$ cat src/rtl/axis_arb_rr.sv
// Round-robin arbiter sharing one AXI-stream sink between NUM_PORTS requesters.
// Each grant lasts up to MAX_BURST beats; the datapath is an unregistered mux.
module axis_arb_rr #(
   parameter int unsigned NUM_PORTS  = 4,
   parameter int unsigned DATA_WIDTH = 72,
   parameter int unsigned MAX_BURST  = 16,
   parameter int unsigned ID_WIDTH   = (NUM_PORTS > 1) ? $clog2(NUM_PORTS) : 1
) (
   input  logic                            clk,
   input  logic                            rst_n,
   input  logic [NUM_PORTS-1:0]            s_axis_tvalid,
   output logic [NUM_PORTS-1:0]            s_axis_tready,
   input  logic [NUM_PORTS*DATA_WIDTH-1:0] s_axis_tdata,
   output logic                            m_axis_tvalid,
   input  logic                            m_axis_tready,
   output logic [DATA_WIDTH-1:0]           m_axis_tdata,
   output logic [ID_WIDTH-1:0]             m_axis_tid,
   output logic                            grant_active
);

   localparam int unsigned CntW = $clog2(MAX_BURST + 1);

   localparam logic StIdle  = 1'b0;
   localparam logic StGrant = 1'b1;

   localparam logic [ID_WIDTH-1:0] LastPort = ID_WIDTH'(NUM_PORTS - 1);
   localparam logic [CntW-1:0]     CntLast  = CntW'(MAX_BURST - 1);

   logic                state_q, state_d;
   logic [ID_WIDTH-1:0] grant_q, grant_d;
   logic [ID_WIDTH-1:0] last_q, last_d;
   logic [CntW-1:0]     cnt_q, cnt_d;

   logic                pick_valid;
   logic [ID_WIDTH-1:0] pick_idx;

   // Smallest rotation offset wins, so the port just after last_q has top priority.
   always_comb begin
      pick_valid = 1'b0;
      pick_idx   = '0;
      for (int unsigned k = NUM_PORTS; k >= 1; k--) begin
         int unsigned idx;
         idx = (int'(last_q) + k) % NUM_PORTS;
         if (s_axis_tvalid[idx]) begin
            pick_valid = 1'b1;
            pick_idx   = ID_WIDTH'(idx);
         end
      end
   end

   // Data is zeroed when the granted port is not valid so X never leaks downstream.
   always_comb begin
      s_axis_tready = '0;
      m_axis_tvalid = 1'b0;
      m_axis_tdata  = '0;
      m_axis_tid    = '0;
      if (state_q == StGrant) begin
         m_axis_tid = grant_q;
         for (int unsigned p = 0; p < NUM_PORTS; p++) begin
            if (grant_q == ID_WIDTH'(p)) begin
               m_axis_tvalid    = s_axis_tvalid[p];
               s_axis_tready[p] = m_axis_tready;
               if (s_axis_tvalid[p]) begin
                  m_axis_tdata = s_axis_tdata[p*DATA_WIDTH +: DATA_WIDTH];
               end
            end
         end
      end
   end

   assign grant_active = (state_q == StGrant);

   always_comb begin
      state_d = state_q;
      grant_d = grant_q;
      last_d  = last_q;
      cnt_d   = cnt_q;
      case (state_q)
         StIdle: begin
            if (pick_valid) begin
               state_d = StGrant;
               grant_d = pick_idx;
               cnt_d   = '0;
            end
         end
         StGrant: begin
            if (!m_axis_tvalid) begin
               state_d = StIdle;
               last_d  = grant_q;
            end else if (m_axis_tready) begin
               cnt_d = cnt_q + CntW'(1);
               if (cnt_q == CntLast) begin
                  state_d = StIdle;
                  last_d  = grant_q;
               end
            end
         end
         default: state_d = StIdle;
      endcase
   end

   always_ff @(posedge clk or negedge rst_n) begin
      if (!rst_n) begin
         state_q <= StIdle;
         grant_q <= '0;
         last_q  <= LastPort;
         cnt_q   <= '0;
      end else begin
         state_q <= state_d;
         grant_q <= grant_d;
         last_q  <= last_d;
         cnt_q   <= cnt_d;
      end
   end

endmodule

$ cat config.mk
export PLATFORM = asap7
export DESIGN_NAME = axis_arb_rr
export DESIGN_NICKNAME = d
export VERILOG_FILES = /design/src/rtl/axis_arb_rr.sv
export SDC_FILE = /design/constraint.sdc
export NUM_CORES = 1
export LEC_CHECK = 0
export ABC_AREA = 1
export CELL_PAD_IN_SITES_DETAIL_PLACEMENT = 0
export CELL_PAD_IN_SITES_GLOBAL_PLACEMENT = 2
export CORE_MARGIN = 1
export CORE_UTILIZATION = 34
export CORNER = BC
export DETAILED_ROUTE_END_ITERATION = 8
export DONT_BUFFER_PORTS = 1
export GPL_TIMING_DRIVEN = 0
export PLACE_DENSITY = 0.85
export SYNTH_ARGS = -nofsm -noshare
export SYNTH_HDL_FRONTEND = slang
export SYNTH_SLANG_ARGS = --single-unit
$ cat constraint.sdc
# times in ps, capacitances in fF
create_clock -name clk -period 325 [get_ports clk]
set_input_delay 48.75 -clock clk [delete_from_list [all_inputs] [get_ports clk]]
set_output_delay 48.75 -clock clk [all_outputs]
set_load 0.5 [all_outputs]
$ cat asap7_excerpts/config.mk
# Excerpt of asap7/config.mk
# A value set with ?= is a default, which the design's own settings replace.
export DONT_USE_CELLS          = *x1p*_ASAP7* *xp*_ASAP7*
export DONT_USE_CELLS          += SDF* ICG*
export IO_PLACER_H             ?= M4
export IO_PLACER_V             ?= M5
export PLACE_DENSITY ?= 0.60
export MIN_ROUTING_LAYER       ?= M2
export MIN_CLK_ROUTING_LAYER   ?= M4
export MAX_ROUTING_LAYER       ?= M7
$ cat asap7_excerpts/tech.lef
# Excerpt of asap7/lef/asap7_tech_1x_201209.lef
LAYER M2
  TYPE ROUTING ;
  DIRECTION HORIZONTAL ;
  WIDTH 0.018 ;
  PITCH 0.045 0.036 ;
END M2
LAYER M3
  TYPE ROUTING ;
  DIRECTION VERTICAL ;
  PITCH 0.036 ;
  WIDTH 0.018 ;
END M3
LAYER M4
  TYPE ROUTING ;
  DIRECTION HORIZONTAL ;
  PITCH 0.048 ;
  WIDTH 0.024 ;
END M4
LAYER M5
  TYPE ROUTING ;
  DIRECTION VERTICAL ;
  PITCH 0.048 ;
  WIDTH 0.024 ;
END M5
LAYER M6
  TYPE ROUTING ;
  DIRECTION HORIZONTAL ;
  PITCH 0.064 ;
  WIDTH 0.032 ;
END M6
LAYER M7
  TYPE ROUTING ;
  DIRECTION VERTICAL ;
  PITCH 0.064 ;
  WIDTH 0.032 ;
  TYPE ROUTING ;
  DIRECTION VERTICAL ;
END M7
# Excerpt of asap7/lef/asap7sc7p5t_28_R_1x_220121a.lef
SITE asap7sc7p5t
  CLASS CORE ;
  SIZE 0.054 BY 0.270 ;
END asap7sc7p5t
$ cat asap7_excerpts/setRC.tcl
# Excerpt of asap7/setRC.tcl
# Resistance in kohm and capacitance in fF, per um of wire. Final timing uses extracted values instead.
set_layer_rc -layer M2 -resistance 4.62311E-02 -capacitance 1.84542E-01
set_layer_rc -layer M3 -resistance 3.63251E-02 -capacitance 1.53955E-01
set_layer_rc -layer M4 -resistance 2.03083E-02 -capacitance 1.89434E-01
set_layer_rc -layer M5 -resistance 1.93005E-02 -capacitance 1.71593E-01
set_layer_rc -layer M6 -resistance 1.18619E-02 -capacitance 1.76146E-01
set_layer_rc -layer M7 -resistance 1.25311E-02 -capacitance 1.47030E-01
set_wire_rc -signal -resistance 3.23151E-02 -capacitance 1.73323E-01
set_wire_rc -clock -resistance 5.13971E-02 -capacitance 1.44549E-01
$ cat asap7_excerpts/cells.lib
/* An excerpt, not the whole library; the values are those that the flow read. It holds, for a
   selection of cell families, the type with the most total area after synthesis of run 1. Some
   cells of the worst setup path after layout of run 1 are included. Delay tables are given for some
   arcs of that path, cut to the rows and columns near its slews and loads. Of an arc's conditions,
   only those that set its delay on the path are kept. Further tables are examples, with their first
   few index points only. All files have the units and conditions of the first. Other cells,
   attributes and tables are omitted. */
/* asap7/lib/NLDM/asap7sc7p5t_AO_RVT_FF_nldm_211120.lib.gz */
library (asap7sc7p5t_AO_RVT_FF_nldm_211120) {
  delay_model : table_lookup;
  capacitive_load_unit (1,ff);
  leakage_power_unit : "1pW";
  time_unit : "1ps";
  voltage_unit : "1V";
  input_threshold_pct_fall : 50;
  input_threshold_pct_rise : 50;
  nom_temperature : 0;
  nom_voltage : 0.77;
  output_threshold_pct_fall : 50;
  output_threshold_pct_rise : 50;
  slew_lower_threshold_pct_fall : 10;
  slew_lower_threshold_pct_rise : 10;
  slew_upper_threshold_pct_fall : 90;
  slew_upper_threshold_pct_rise : 90;
  operating_conditions (PVT_0P77V_0C) {
    process : 1;
    temperature : 0;
    voltage : 0.77;
  }
  lu_table_template (delay_template_7x7_x1) {
    variable_1 : input_net_transition;
    variable_2 : total_output_net_capacitance;
  }
  cell (AO22x1_ASAP7_75t_R) {
    area : 0.13122;
    leakage_power () {
      value : 71.8776;
    }
    pin (Y) {
      direction : output;
      function : "(A1 * A2) + (B1 * B2)";
      timing () {
        related_pin : "A2";
        timing_sense : positive_unate;
        timing_type : combinational;
        when : "(A1 * !B1 * B2)";
        cell_fall (delay_template_7x7_x1) {
          index_1 ("20, 40");
          index_2 ("0.72, 1.44");
          values ( \
            "20.9848, 23.3318", \
            "24.4857, 26.9134" \
          );
        }
      }
    }
    pin (A1) {
      direction : input;
      capacitance : 0.415121;
    }
    pin (A2) {
      direction : input;
      capacitance : 0.451093;
    }
    pin (B1) {
      direction : input;
      capacitance : 0.439486;
    }
    pin (B2) {
      direction : input;
      capacitance : 0.466129;
    }
  }
}
/* asap7/lib/NLDM/asap7sc7p5t_INVBUF_RVT_FF_nldm_220122.lib.gz */
library (asap7sc7p5t_INVBUF_RVT_FF_nldm_211120) {
  lu_table_template (delay_template_7x7_x1) {
    variable_1 : input_net_transition;
    variable_2 : total_output_net_capacitance;
  }
  cell (BUFx6f_ASAP7_75t_R) {
    area : 0.1458;
    pin (Y) {
      direction : output;
      function : "A";
      timing () {
        related_pin : "A";
        timing_sense : positive_unate;
        timing_type : combinational;
        cell_fall (delay_template_7x7_x1) {
          index_1 ("20, 40, 80");
          index_2 ("2.88, 5.76, 11.52");
          values ( \
            "16.4406, 18.0847, 20.795", \
            "20.8547, 22.59, 25.426", \
            "27.0463, 28.9333, 31.9833" \
          );
        }
      }
    }
    pin (A) {
      direction : input;
      capacitance : 1.33316;
    }
  }
}
/* asap7/lib/NLDM/asap7sc7p5t_OA_RVT_FF_nldm_211120.lib.gz */
library (asap7sc7p5t_OA_RVT_FF_nldm_211120) {
  lu_table_template (delay_template_7x7_x1) {
    variable_1 : input_net_transition;
    variable_2 : total_output_net_capacitance;
  }
  power_lut_template (power_template_7x7_x1) {
    variable_1 : input_transition_time;
    variable_2 : total_output_net_capacitance;
  }
  cell (OA21x2_ASAP7_75t_R) {
    area : 0.10206;
    leakage_power () {
      value : 118.393;
    }
    pin (Y) {
      direction : output;
      function : "(A1 * B) + (A2 * B)";
      timing () {
        related_pin : "A1";
        timing_sense : positive_unate;
        timing_type : combinational;
        cell_fall (delay_template_7x7_x1) {
          index_1 ("5, 10");
          index_2 ("1.44, 2.88");
          values ( \
            "16.9888, 19.4744", \
            "18.0556, 20.5361" \
          );
        }
      }
      internal_power () {
        related_pin : "B";
        when : "(!A1 * A2)";
        rise_power (power_template_7x7_x1) {
          index_1 ("5, 10, 20");
          index_2 ("1.44, 2.88");
          values ( \
            "0.2211, 0.231332", \
            "0.215092, 0.224645", \
            "0.210249, 0.217085" \
          );
        }
      }
    }
    pin (A1) {
      direction : input;
      capacitance : 0.618357;
    }
    pin (A2) {
      direction : input;
      capacitance : 0.64849;
    }
    pin (B) {
      direction : input;
      capacitance : 0.636321;
    }
  }
}
/* asap7/lib/NLDM/asap7sc7p5t_SIMPLE_RVT_FF_nldm_211120.lib.gz */
library (asap7sc7p5t_SIMPLE_RVT_FF_nldm_250407) {
  lu_table_template (delay_template_7x7) {
    variable_1 : input_net_transition;
    variable_2 : total_output_net_capacitance;
  }
  cell (NAND2x1_ASAP7_75t_R) {
    area : 0.08748;
    pin (Y) {
      direction : output;
      function : "(!A) + (!B)";
      timing () {
        related_pin : "B";
        timing_sense : negative_unate;
        timing_type : combinational;
        cell_rise (delay_template_7x7) {
          index_1 ("5, 10, 20, 40");
          index_2 ("1.44, 2.88, 5.76");
          values ( \
            "8.31209, 12.2772, 19.9626", \
            "9.91639, 13.8902, 21.6295", \
            "12.84, 17.2648, 25.0184", \
            "16.99, 22.7989, 31.8865" \
          );
        }
      }
    }
    pin (A) {
      direction : input;
      capacitance : 1.07898;
    }
    pin (B) {
      direction : input;
      capacitance : 1.08055;
    }
  }
  cell (NOR2x2_ASAP7_75t_R) {
    area : 0.1458;
    pin (Y) {
      direction : output;
      function : "(!A * !B)";
      timing () {
        related_pin : "B";
        timing_sense : negative_unate;
        timing_type : combinational;
        cell_fall (delay_template_7x7) {
          index_1 ("10, 20, 40");
          index_2 ("2.88, 5.76, 11.52");
          values ( \
            "9.18673, 12.7118, 19.545", \
            "11.553, 15.7468, 22.679", \
            "14.6501, 20.1329, 28.7236" \
          );
        }
      }
    }
    pin (A) {
      direction : input;
      capacitance : 2.10831;
    }
    pin (B) {
      direction : input;
      capacitance : 2.22658;
    }
  }
}
/* asap7/lib/NLDM/asap7sc7p5t_SEQ_RVT_FF_nldm_220123.lib */
library (asap7sc7p5t_SEQ_RVT_FF_nldm_220123) {
  cell (DFFASRHQNx1_ASAP7_75t_R) {
    area : 0.37908;
    leakage_power () {
      value : 190.671;
    }
    pin (QN) {
      direction : output;
      function : "IQN";
    }
    pin (CLK) {
      direction : input;
      capacitance : 0.503152;
    }
    pin (D) {
      direction : input;
      capacitance : 0.623429;
    }
    pin (RESETN) {
      direction : input;
      capacitance : 0.802909;
    }
    pin (SETN) {
      direction : input;
      capacitance : 1.16446;
    }
    ff (IQN,IQNN) {
      clear : "!SETN";
      clocked_on : "CLK";
      next_state : "!D";
      preset : "!RESETN";
    }
  }
}
## The excerpt's cells in the synthesized netlist of run 1

Instances and area:

| library cell | number | total area (um^2) |
|---|---|---|
| OA21x2 | 144 | 14.697 |
| AO22x1 | 72 | 9.448 |
| DFFASRHQNx1 | 10 | 3.791 |
| NAND2x1 | 34 | 2.974 |
| BUFx6f | 5 | 0.729 |
| NOR2x2 | 2 | 0.292 |
| types not in the excerpt (22) | 197 | 17.117 |
| total | 464 | 49.047 |

## Cell delays on the worst setup path of the routed design of run 1

Extracted parasitics: loads include the wires, and delays are computed at the effective capacitance, not at the whole load.

| launch | value |
|---|---|
| path kind | flip-flop to output port |
| launch clock arrival | 34.9 ps |

Arcs:

| library cell | pins | transitions | input wire delay (ps) | input transition (ps) | output load (fF) | arc delay (ps) | output arrival (ps) |
|---|---|---|---|---|---|---|---|
| DFFASRHQNx1 | CLK->QN | rise->fall | 0.0 | 10.8 | 2.82 | 48.1 | 83.0 |
| BUFx6f | A->Y | fall->fall | 0.2 | 26.9 | 10.30 | 21.4 | 104.6 |
| NAND2x1 | B->Y | fall->rise | 0.9 | 13.8 | 3.59 | 16.9 | 122.4 |
| NOR2x2 | B->Y | rise->fall | 0.3 | 27.5 | 11.15 | 23.6 | 146.3 |
| BUFx2 | A->Y | fall->fall | 1.7 | 38.5 | 6.18 | 28.9 | 176.9 |
| AO22x1 | A2->Y | fall->fall | 0.5 | 20.2 | 0.98 | 21.8 | 199.2 |
| OA21x2 | A1->Y | fall->fall | 0.1 | 9.4 | 1.34 | 17.7 | 217.0 |

| end of the path | value |
|---|---|
| data arrival time | 217.2 ps |
| data required time | 276.2 ps |
| path slack | 59.0 ps |

==> results of run 1 <==
## registers in the layout (all words and copies together) (netlist names)
| signal | cells |
|---|---|
| grant_q | 2 |
| last_q | 2 |
| grant_active | 1 |
| cnt_q | 5 |
## through the flow
step                worst slack (ps)  instance area, um^2  std cells  utilization (%)  hold WS [ps]
CTS                             59.3                 52.4        565             36.9          14.4
global route                    51.4                 52.4        565             36.9          14.8
detailed placement              97.9                 52.0        561             36.7          25.5
global placement                99.6                 52.0        561             36.7          25.2
finish                          59.0                 52.4        565             36.9          14.8
floorplan                        118                 49.4        473                -          23.0
## cell usage after synthesis (all sizes together)
cell type and instances:
NAND3 1, XOR2 2, TIEHI 1, AO21 74
AND2 1, AOI21 8, DFFASRHQN 10, NOR2 20
OA211 2, NAND2 35, BUF 52, AND4 6
OR4 2, OA21 144, AND3 5, INV 18
AO22 72, OAI21 8, OR3 2, OAI22 1
## placed cells by master, fill, tap and decap left out, types with 2 or more instances in the layout
cell type	n
AND3x4_ASAP7_75t_R	2
AO21x1_ASAP7_75t_R	74
BUFx4_ASAP7_75t_R	3
BUFx6f_ASAP7_75t_R	5
INVx1_ASAP7_75t_R	12
OA211x2_ASAP7_75t_R	2
OA21x2_ASAP7_75t_R	144
OAI21x1_ASAP7_75t_R	8
AND3x1_ASAP7_75t_R	3
INVx2_ASAP7_75t_R	4
NAND2x1_ASAP7_75t_R	34
AOI21x1_ASAP7_75t_R	8
XOR2x2_ASAP7_75t_R	2
OR4x1_ASAP7_75t_R	2
TIEHIx1_ASAP7_75t_R	10
AND4x1_ASAP7_75t_R	6
NOR2x2_ASAP7_75t_R	2
DFFASRHQNx1_ASAP7_75t_R	10
BUFx3_ASAP7_75t_R	2
NOR2x1_ASAP7_75t_R	18
AO22x1_ASAP7_75t_R	72
BUFx2_ASAP7_75t_R	46
OR3x1_ASAP7_75t_R	2
## final timing paths
path / startpoint / to / slack [ps] / cells after the start
max: grant_q[0] / m_axis_tdata[8] / 59 / 6
min reg2reg: cnt_q[4] / cnt_q[4] / 43 / 1
max in group asynchronous: rst_n / last_q[0] / 288 / 1
min in group clk: s_axis_tvalid[3] / grant_q[0] / 34 / 3
min: rst_n / cnt_q[4] / 15 / 1
max reg2reg: grant_q[0] / cnt_q[1] / 127 / 8
## final cells by class
type	count	area, um^2
plain buffers	52	4.18
clock buffers	3	0.306
fillers	728	89.4
inverters	18	0.948
multi-input cells	383	40.1
flip-flops and latches	10	3.79
well taps	88	2.57
tie cells	10	0.437
repair buffers	1	0.0729
## timing repair
item,4_1_cts,5_1_grt
hold buffers,1,0
setup buffers,0,0
hold endpoints to repair,10,0
setup endpoints to repair,0,0
## worst max-delay path, cell delays in order (launching register included)
cell,delay [ps]
DFFASRHQNx1_ASAP7_75t_R,48
BUFx6f_ASAP7_75t_R,21
NAND2x1_ASAP7_75t_R,17
NOR2x2_ASAP7_75t_R,24
BUFx2_ASAP7_75t_R,29
AO22x1_ASAP7_75t_R,22
OA21x2_ASAP7_75t_R,18
## cell families (layout without fill, tap and decap cells)
logic type                Yosys count  count (layout)
and+or+nand+nor                    72              72
buffers and inverters              70              74
AOI/OAI and AO/OA                 309             309
other                               1              10
DFF                                10              10
xor gates and xnor gates            2               2
## layer usage
| metal | vias to the layer above | share of wire, % |
|---|---|---|
| M7 | - | 0 |
| M6 | 0 | 0 |
| M5 | 0 | 12 |
| M4 | 254 | 17 |
| M3 | 585 | 42 |
| M2 | 2369 | 29 |
| M1 | 1745 | - |
## report_power, final
part	switching (mW)	total (mW)	internal, mW
combinational	0.578	1.21	0.632
clock	0.0153	0.0373	0.0220
sequential	0.0123	0.0797	0.0674
total	0.605	1.33	0.721
==> impl_summary.md, run 1 <==
GRT
The M2 usage in global routing is 20.5%. The wire length of the first global-routing pass is 2670 um. The global-route congestion overflow total is 0. The largest net degree at the start of global routing is 11.

The M4 track utilization from global routing is 5.43%. For this run, global-route usage on M3 was measured as 20.4%. The via count of the first global-routing pass is 4840. The all-layer global routing usage is 10.6%.

The global routing stage identified its most utilized layer as M2.

STA
Summed over all failing endpoints, the final setup total negative slack is 0 ps. The max-slew violation total from the final report is 0. Measured against its own limit, the worst slew margin works out to 86.2%. The number of hold-slack violations in the final timing report came to 0. The routed design could run at a clock period as short as 266 ps. For the pin with the worst max-slew slack, the measured transition is 44.1 ps.

Setup violations remaining at the end of the flow were counted as 0. The final worst clock skew is 0.978 ps. In the finished design, the share of the clock period the worst path needs comes to 81.8%. Setup repair after global routing left no endpoint under its margin. Static timing analysis puts the maximum clock frequency at 3760 MHz.

Clock tree
For the worst-skew pair, the clock arrives at the later sink with an insertion delay of 35 ps. Clock-pin slew was measured on the worst setup and hold paths at 11 ps. The count of instances resized after the clock tree is built is 0.

The number of buffers inserted during clock tree synthesis is 3. The clock sink count is 10. The maximum level of the CTS H-tree is 1. The TritonCTS clock tree is built.

The clock root buffer master is BUFx4_ASAP7_75t_R. The buffer depth of the longest clock path is 2.

Synth
The combinational family with the most area after synthesis is compound AO/OA/AOI/OAI gates. The number of distinct library cells after synthesis is 28. Sorting the synthesized cells by area gives the leading types as OA21x2_ASAP7_75t_R 30%, AO22x1_ASAP7_75t_R 19%, AO21x1_ASAP7_75t_R 13%. Sequential elements use 7.73% of the synthesized area. The area share of the largest cell type after synthesis is 30.0%.

After synthesis the netlist holds a flip-flop and latch count of 10. The synthesized netlist devotes 14.1% of its cell area to simple gates. Of the total synthesized cell area, the portion taken by XOR and XNOR cells is 0.654%. The post-synthesis adder-cell area fraction is 0%. Summing the areas of all compound-gate instances in the mapped netlist gives 67.0% of the synthesized area.

Synthesis handed over a netlist of 464 instances. The cell accounting for the most synthesized area is OA21x2_ASAP7_75t_R. The synthesized area divided by synthesized cell count is 0.106 um^2. The number of warnings issued by yosys is 1.

In this run the cell area of the synthesized design comes to 49.0 um^2.

Setup path
STA classifies the critical path endpoint as an output pin. Of all nets on the critical path, the largest fanout is 10. The launching element type of the critical path is a flop. The arrival time of the worst setup path is 217 ps. STA puts the critical path data required time at 276 ps. The critical path in this run is classified as reg -> out.

Drt
The routed length on M2 is 541 um. The routed design has 1880 um of wire. The vias per cell is 8.77. The routed length on M3 is 787 um. The DRC violations left is 0.

The number of detailed-route iterations in the first pass is 4. The number of routed nets with antenna violations is 0. The routed length per instance is 3.32 um.

The via count is 4953. In this run, the number of DRC markers left after iteration 0 of detailed routing was 195. Wire segments on M4 add up to 328 um in the final route.

Die
The site row count is 44. The die height is 14.0 um. The area of the core is 142 um^2. 375 I/O pins were placed. The area of the die is 196 um^2.

Once the floorplan was initialized, standard cells occupied 34.6% of the core. The die is 14.0 um wide.

Placement
Port buffering added 0 buffers. At the end of routability-driven placement, the weighted congestion stood at 0.633. The HPWL reported at the end of detailed placement is 1590 um.

Power and ir drop
The cell leakage power is 31.7 nW. The peak supply drop is 2.99 mV. Power spread over the standard cell area amounts to 25300 nW/um^2.

The overall power is 1.33 mW.

Finish
Cells with a size suffix above 1 make up 45.3% of the layout. 0 antenna diodes ended up in the layout. The net count of the finished layout is 774. The relative area change from synthesis to final layout is 6.81%.

Worst hold path
The type of the tightest min-delay check is in -> async.

Run status
The flow ran to the end, and the final reports show no timing, DRC or antenna violations.

Job
The total of max-cap violations is 0.
No activity file was read; power rests on OpenSTA's default activity.
==> run 2: changes to the inputs <==
CORE_UTILIZATION = 32   (was 34)
PLACE_DENSITY = 0.8   (was 0.85)
clock period = 280 ps   (was 325 ps; I/O delays follow)
==> run 2 against run 1 <==
Against the previous run:
- first-iteration DRC count is 50% lower
- sequential share of layout area hardly changed
- clock skew is 0.52 ps higher
- worst setup slack worse by 39 ps
- sequential power is 16% higher
- combinational power is 16% higher
- clock power is 65% higher
- largest power group unchanged
- die area is 5.4% higher
- count of clock-buffer cells in the layout is 1 higher
- critical path type unchanged
- global-route usage is 0.48 points lower
- largest cell class unchanged
- via count is 1.8% lower
- critical endpoint is now m_axis_tdata[0]
==> impl_summary.md, run 2 (same netlist as run 1, synthesis figures left out) <==
GRT
The largest net degree at the start of global routing came to 11 (unchanged). The all-layer global routing usage came to 10.1% (-0.48 points). The global-route congestion overflow total was 0 (unchanged).

The wire length of the first global-routing pass is 2700 um (+1.0%). The via count of the first global-routing pass is 4675 (-3.4%).

Power and ir drop
The sequential group share of total power is 5.9% (about the same). The power density normalized to cell area is 29600 nW/um^2 (+17%). The peak supply drop is 3.50 mV (+17%).

The switching power as a share of total power came to 45.3% (-0.36 points). The switching component of the power was 0.705 mW (+17%). The internal power contribution is 0.853 mW (+18%). The clock share of power is 4.0% (+1.2 points). The cell leakage power came to 31.8 nW (+0.48%). The portion of total power attributed to combinational logic is 90.1% (-1.1 points).

Finish
The largest registers in the layout are cnt_q x5, grant_q x2, last_q x2. cnt_q holds more flip-flops than any other register. The relative area change from synthesis to final layout is 7.28%. Leaving out fill and tap cells, the most frequent cell in the layout is OA21x2_ASAP7_75t_R. The number of flip-flops under the largest register name is 5 (unchanged). The share of layout cells above drive strength 1 is 45.4% (+0.11 points). The final net count came to 774 (unchanged).

In the layout the commonest cells are 144 x OA21x2_ASAP7_75t_R, 74 x AO21x1_ASAP7_75t_R, 72 x AO22x1_ASAP7_75t_R. The number of antenna cells inserted was 0 (unchanged).

Clock tree
The clock latency on the worst-skew pair is 36 ps (about the same). The count of instances resized after the clock tree is built was 0 (unchanged). The buffer count from post-CTS setup fixing is 0 (unchanged).

The clock sink count was 10 (unchanged). TritonCTS built the clock tree. The clock transition at the registers of the reported paths is 12 ps (about the same). The buffer depth of the longest clock path is 2 (unchanged).

The number of buffers inserted during clock tree synthesis is 3 (unchanged). The root buffer cell chosen for the clock tree is BUFx4_ASAP7_75t_R. The maximum level of the CTS H-tree is 1 (unchanged).

Setup path
The required time at the endpoint of the critical path is 238 ps (-38 ps). The arrival time of the worst setup path is 218 ps (about the same). The most critical setup path has its endpoint at m_axis_tdata[0].

The maximum fanout along the worst path was 10 (unchanged). The depth of the most critical reg-to-reg path is 8 (unchanged). The setup slack on the worst flop-to-flop path is 82 ps (-45 ps). The critical register-to-register path endpoint is cnt_q[3]. The launching element type of the critical path is a flop. The worst setup path is of the reg -> out kind. STA classifies the critical path endpoint as an output pin. The most critical setup path has its startpoint at grant_q[0]. In this run the critical register-to-register path is launched from grant_q[0].

Run status
The flow ran to the end, and the final reports show no timing, DRC or antenna violations.

STA
The max-slew violation total from the final report is 0 (unchanged). The final worst clock skew is 1.50 ps (+0.520 ps). The final critical-path required period is 260 ps.

The post-route clock period utilization is 93.0%. The actual transition at the worst max-transition pin was 43.9 ps (-0.228 ps). The fmax is 3840 MHz. The number of hold-slack violations in the final timing report came to 0 (unchanged).

The smallest setup slack after layout is 19.7 ps (-39.3 ps). The total negative slack is 0 ps (unchanged). The worst relative slew slack came to 86.3% (about the same). The final setup violation count is 0 (unchanged). Setup repair after global routing left no endpoint under its margin.

Placement
The quantity of I/O buffers inserted on ports is 0 (unchanged). The HPWL reported at the end of detailed placement is 1590 um (-0.16%). The final RePlAce weighted congestion is 0.578 (-8.6%). The worst setup timing slack at the placement stage is 57.6 ps (-40.3 ps).

Worst hold path
The min-delay analysis places its worst path in the category in -> async.

Drt
The via count is 4864 (-1.8%). The M4 wirelength from detailed routing is 322 um (-1.8%). The initial DRC count is 97 (-50%).

The routed length per instance is 3.31 um (-0.48%). The number of routed nets with antenna violations was 0 (unchanged). The DRC violations left was 0 (unchanged). The final routed wirelength across all metal layers is 1880 um (about the same). The routed length on M2 is 581 um (+7.4%). The number of detailed-route iterations in the first pass is 4 (unchanged).

The routed length on M3 is 739 um (-6.1%). The vias per cell is 8.56 (-2.3%).

Die
The horizontal die dimension is 14.4 um (+2.6%). The starting density of the core is 32.8% (-1.8 points). The die height is 14.4 um (+2.6%).

The total I/O pin count was 375 (unchanged). The area of the die is 207 um^2 (+5.4%). The area of the core was 150 um^2 (+5.5%). The site row count came to 45 (+2.3%).

Job
The total of max-cap violations is 0 (unchanged).
==> run 2: power by group through the flow <==
stage	Combinational (mW)	Clock, mW	Sequential (mW)
floorplan	1.27	0	0.0925
global placement	1.40	0	0.0935
detailed placement	1.41	0	0.0938
CTS	1.41	0.0618	0.0928
global route	1.47	0.0635	0.0939
finish	1.40	0.0617	0.0926
==> run 2: worst min-delay path by stage <==
| stage | start | to | cells past startpoint |
|---|---|---|---|
| global route | rst_n | cnt_q[4] | 1 |
| global placement | rst_n | last_q[1] | 0 |
| detailed placement | rst_n | last_q[1] | 0 |
| floorplan | rst_n | last_q[0] | 0 |
| CTS | rst_n | cnt_q[4] | 1 |
| finish | rst_n | cnt_q[4] | 1 |
==> run 2: layer usage <==
layer,up-vias,track usage [%],share of wire (%)
M1,1746,-,-
M2,2347,20.8,31
M3,543,17.9,39
M4,228,5.21,17
M5,0,6.34,13
M6,0,0,0
M7,-,0,0
==> run 2: timing repair <==
item | 4_1_cts | 5_1_grt
hold endpoints to repair | 10 | 0
hold buffers | 1 | 0
endpoints found under the setup margin | 0 | 0
==> run 2: stage by stage <==
stage / area [um^2] / instances / utilization, % / hold slack, ps / power, mW
after CTS: 52.6 / 568 / 35.2 / 7.06 / 1.57
after detailed placement: 52.1 / 563 / 34.8 / 18.3 / 1.50
after global routing: 52.6 / 568 / 35.2 / 7.39 / 1.62
final: 52.6 / 568 / 35.2 / 6.70 / 1.56
after floorplan: 49.4 / 473 / - / 16.2 / 1.36
after global placement: 52.1 / 563 / 34.8 / 18.5 / 1.49
==> run 2: layout make-up <==
cell class              count  area, um^2
clock buffers               4       0.481
well taps                  90        2.62
repair buffers              1      0.0729
flip-flops and latches     10        3.79
inverters                  18       0.948
plain buffers              52        4.18
multi-input cells         383        40.1
fillers                   763        97.0
tie cells                  10       0.437
==> run 2: worst max-delay path: stages (launching register included) <==
cell                     delay (ps)
DFFASRHQNx1_ASAP7_75t_R          49
BUFx6f_ASAP7_75t_R               22
NAND2x1_ASAP7_75t_R              17
NOR2x2_ASAP7_75t_R               23
BUFx2_ASAP7_75t_R                28
AO22x1_ASAP7_75t_R               23
OA21x2_ASAP7_75t_R               17
==> run 3: changes to the inputs <==
==> constraint.sdc (replaced) <==
# times in ps, capacitances in fF
create_clock -name clk -period 280 [get_ports clk]
set_input_delay 42 -clock clk [delete_from_list [all_inputs] [get_ports clk]]
set_output_delay 42 -clock clk [all_outputs]
set_load 10 [all_outputs]
==> run 3 against run 2 <==
Against the previous run:
- clock skew decreased by 0.22 ps
- final area increased by 0.28%
- worst hold slack about the same
- critical path depth unchanged
- sequential cell count unchanged
- cell count increased by 0.18%
- first-iteration DRC count increased by 2.1%
- critical path type unchanged
- largest cell class unchanged
==> impl_summary.md, run 3 (same netlist as run 1, synthesis figures left out) <==
Run status
The flow ran to the end, and the final reports show no timing, DRC or antenna violations.

Finish
In the layout the commonest cells are 144 x OA21x2_ASAP7_75t_R, 74 x AO21x1_ASAP7_75t_R, 72 x AO22x1_ASAP7_75t_R. The final net count is 775 (+0.13%). The most common cell after layout, fill and taps aside is OA21x2_ASAP7_75t_R. The register with the most flip-flops in the final layout is cnt_q.

The number of antenna cells inserted is 0 (unchanged). The largest registers in the layout are cnt_q x5, grant_q x2, last_q x2. The number of flip-flops under the largest register name was 5 (unchanged). Compared with the post-synthesis result, the final layout area differs by 7.58%. The share of layout cells above drive strength 1 is 46.3% (+0.95 points).

The count of placed standard cells in the final layout, fillers left out was 569 (+0.18%).

GRT
The M2 usage in global routing is 20.8% (unchanged). The via count of the first global-routing pass is 4675 (unchanged). The M4 track utilization from global routing is 5.21% (unchanged).

The all-layer global routing usage is 10.1% (unchanged). The routing layer with the top usage in global route is M2. The largest net degree at the start of global routing was 11 (unchanged). The fraction of M3 tracks used by global routing is 17.9% (unchanged). The global-route congestion overflow total is 0 (unchanged). The wire length of the first global-routing pass is 2700 um (unchanged).

Power and ir drop
The overall power is 2.25 mW (+44%). The switching component of the power came to 1.38 mW (+95%). The portion of total power attributed to combinational logic is 93.1% (+3.0 points). The switching power as a share of total power is 61.3% (+16 points).

The clock share of power is 2.7% (-1.3 points). The cell leakage power is 32.0 nW (+0.54%). The internal power contribution is 0.870 mW (+2.0%). The power density normalized to cell area is 42600 nW/um^2 (+44%).

The sequential group share of total power is 4.1% (-1.8 points). The peak supply drop was 4.00 mV (+14%).

Drt
The number of routed nets with antenna violations was 0 (unchanged). The initial DRC count is 99 (+2.1%). The routed length per instance came to 3.30 um (-0.39%).

The vias per cell is 8.53 (-0.34%). The number of detailed-route iterations in the first pass came to 4 (unchanged). The via count is 4856 (-0.16%). The final routed wirelength across all metal layers was 1880 um (-0.21%).

The DRC violations left is 0 (unchanged).

STA
The actual transition at the worst max-transition pin came to 88.9 ps (+45.0 ps). The post-route clock period utilization is 96.8% (+3.9 points). The final worst clock skew is 1.28 ps (-0.220 ps).

The fmax is 3690 MHz (-4.0%). Setup repair after global routing left no endpoint under its margin. The total negative slack is 0 ps (unchanged).

The worst relative slew slack is 72.2% (-14 points). The max-slew violation total from the final report is 0 (unchanged). The final setup violation count is 0 (unchanged).

The final critical-path required period is 271 ps (+10.9 ps). The number of hold-slack violations in the final timing report is 0 (unchanged).

Setup path
The worst setup path is captured at an output pin. The depth of the most critical reg-to-reg path is 9 (+1). The maximum fanout along the worst path is 10 (unchanged). The launching element type of the critical path is a flop. The arrival time of the worst setup path is 229 ps (+11 ps). The top cell family by delay on the critical path is compound AO/OA/AOI/OAI gates.

The critical path goes through BUFx6f -> NAND2x1 -> NOR2x2 -> BUFx2 -> AO22x1 -> OA21x2. The required time at the endpoint of the critical path is 238 ps (about the same). The sum of buffers and inverters on the critical path is 2 (unchanged). The kind of critical path is reg -> out.

Among all stages on the critical path, the largest delay is contributed by DFFASRHQNx1_ASAP7_75t_R. The delay of the slowest cell on the worst path is 49 ps (about the same). The worst register-to-register path ends at cnt_q[3]. The setup slack on the worst flop-to-flop path is 45 ps (-37 ps). The worst reg2reg path startpoint is grant_q[0].

Placement
The HPWL reported at the end of detailed placement was 1590 um (unchanged). The final RePlAce weighted congestion is 0.578 (unchanged). The count of placed standard cells including taps is 563 (unchanged). The quantity of I/O buffers inserted on ports came to 0 (unchanged).

Clock tree
The buffer depth of the longest clock path is 2 (unchanged). The clock latency on the worst-skew pair is 36 ps (about the same). The number of buffers inserted during clock tree synthesis is 3 (unchanged). The clock sink count is 10 (unchanged). The maximum level of the CTS H-tree is 1 (unchanged). CTS placed an instance of BUFx4_ASAP7_75t_R at the clock tree root. The TritonCTS clock tree is built. The clock transition at the registers of the reported paths is 12 ps (about the same).

Die
The die height is 14.4 um (unchanged). The area of the core is 150 um^2 (unchanged). The starting density of the core is 32.8% (unchanged). The site row count is 45 (unchanged). The total I/O pin count came to 375 (unchanged). The horizontal die dimension is 14.4 um (unchanged). The area of the die was 207 um^2 (unchanged).

Worst hold path
The type of the tightest min-delay check is in -> async.

Job
The total of max-cap violations is 0 (unchanged).
[run 3: how the worst max path moves through the flow]
stage            startpoint          endpoint  slack (ps)  depth (start not counted)
6_report         grant_q[0]   m_axis_tdata[0]           9                          6
3_3_place_gp   grant_active  s_axis_tready[3]          45                          4
4_1_cts        grant_active  s_axis_tready[1]           3                          4
2_1_floorplan    grant_q[0]   m_axis_tdata[0]          66                          6
5_1_grt          grant_q[0]  m_axis_tdata[66]         0.5                          6
3_5_place_dp   grant_active  s_axis_tready[1]          43                          4
[run 3: what timing repair did]
action	4_1_cts	5_1_grt
hold buffers	1	0
gates resized for setup	0	4
setup buffers	0	1
endpoints found under the setup margin	0	18
hold endpoints to repair	10	0
[run 3: per-stage QoR]
stage               setup slack [ps]  hold WS (ps)  instance area (um^2)  util [%]
floorplan                       65.9          16.2                  49.4         -
global placement                44.9          18.5                  52.1      34.8
detailed placement              43.0          18.3                  52.1      34.8
CTS                             3.30          7.06                  52.6      35.2
global route                   0.495          7.39                  52.8      35.3
finish                          8.84          6.72                  52.8      35.3
[run 3: power by group through the flow]
stage | Clock (mW) | Sequential [mW] | Combinational, mW
after global routing | 0.0635 | 0.0939 | 2.15
after detailed placement | 0 | 0.0938 | 2.09
after CTS | 0.0618 | 0.0928 | 2.09
after floorplan | 0 | 0.0925 | 1.95
final | 0.0614 | 0.0927 | 2.09
after global placement | 0 | 0.0935 | 2.08
[run 3: final cells by class]
class,count,area (um^2)
Fill cell,761,96.8
Multi-Input combinational cell,383,40.1
Buffer,52,4.18
Clock buffer,4,0.481
Tap cell,90,2.62
Timing Repair Buffer,2,0.160
Tie cell,10,0.437
Inverter,18,0.948
Sequential cell,10,3.79
[run 3: per-layer routing]
layer / wire length (um) / vias up / share of wire, %
M1: - / 1748 / -
M2: 582 / 2345 / 31
M3: 733 / 534 / 39
M4: 320 / 229 / 17
M5: 238 / 0 / 13
M6: 0 / 0 / 0
M7: 0 / - / 0
[run 3: worst register-to-register path: stages (launching register included)]
cell and delay [ps]:
DFFASRHQNx1_ASAP7_75t_R 49, BUFx6f_ASAP7_75t_R 22, NAND2x1_ASAP7_75t_R 18, NOR2x2_ASAP7_75t_R 21, BUFx3_ASAP7_75t_R 22, NOR2x2_ASAP7_75t_R 8, AOI21x1_ASAP7_75t_R 32, AOI21x1_ASAP7_75t_R 29
NAND2x1_ASAP7_75t_R 11, NAND2x1_ASAP7_75t_R 11
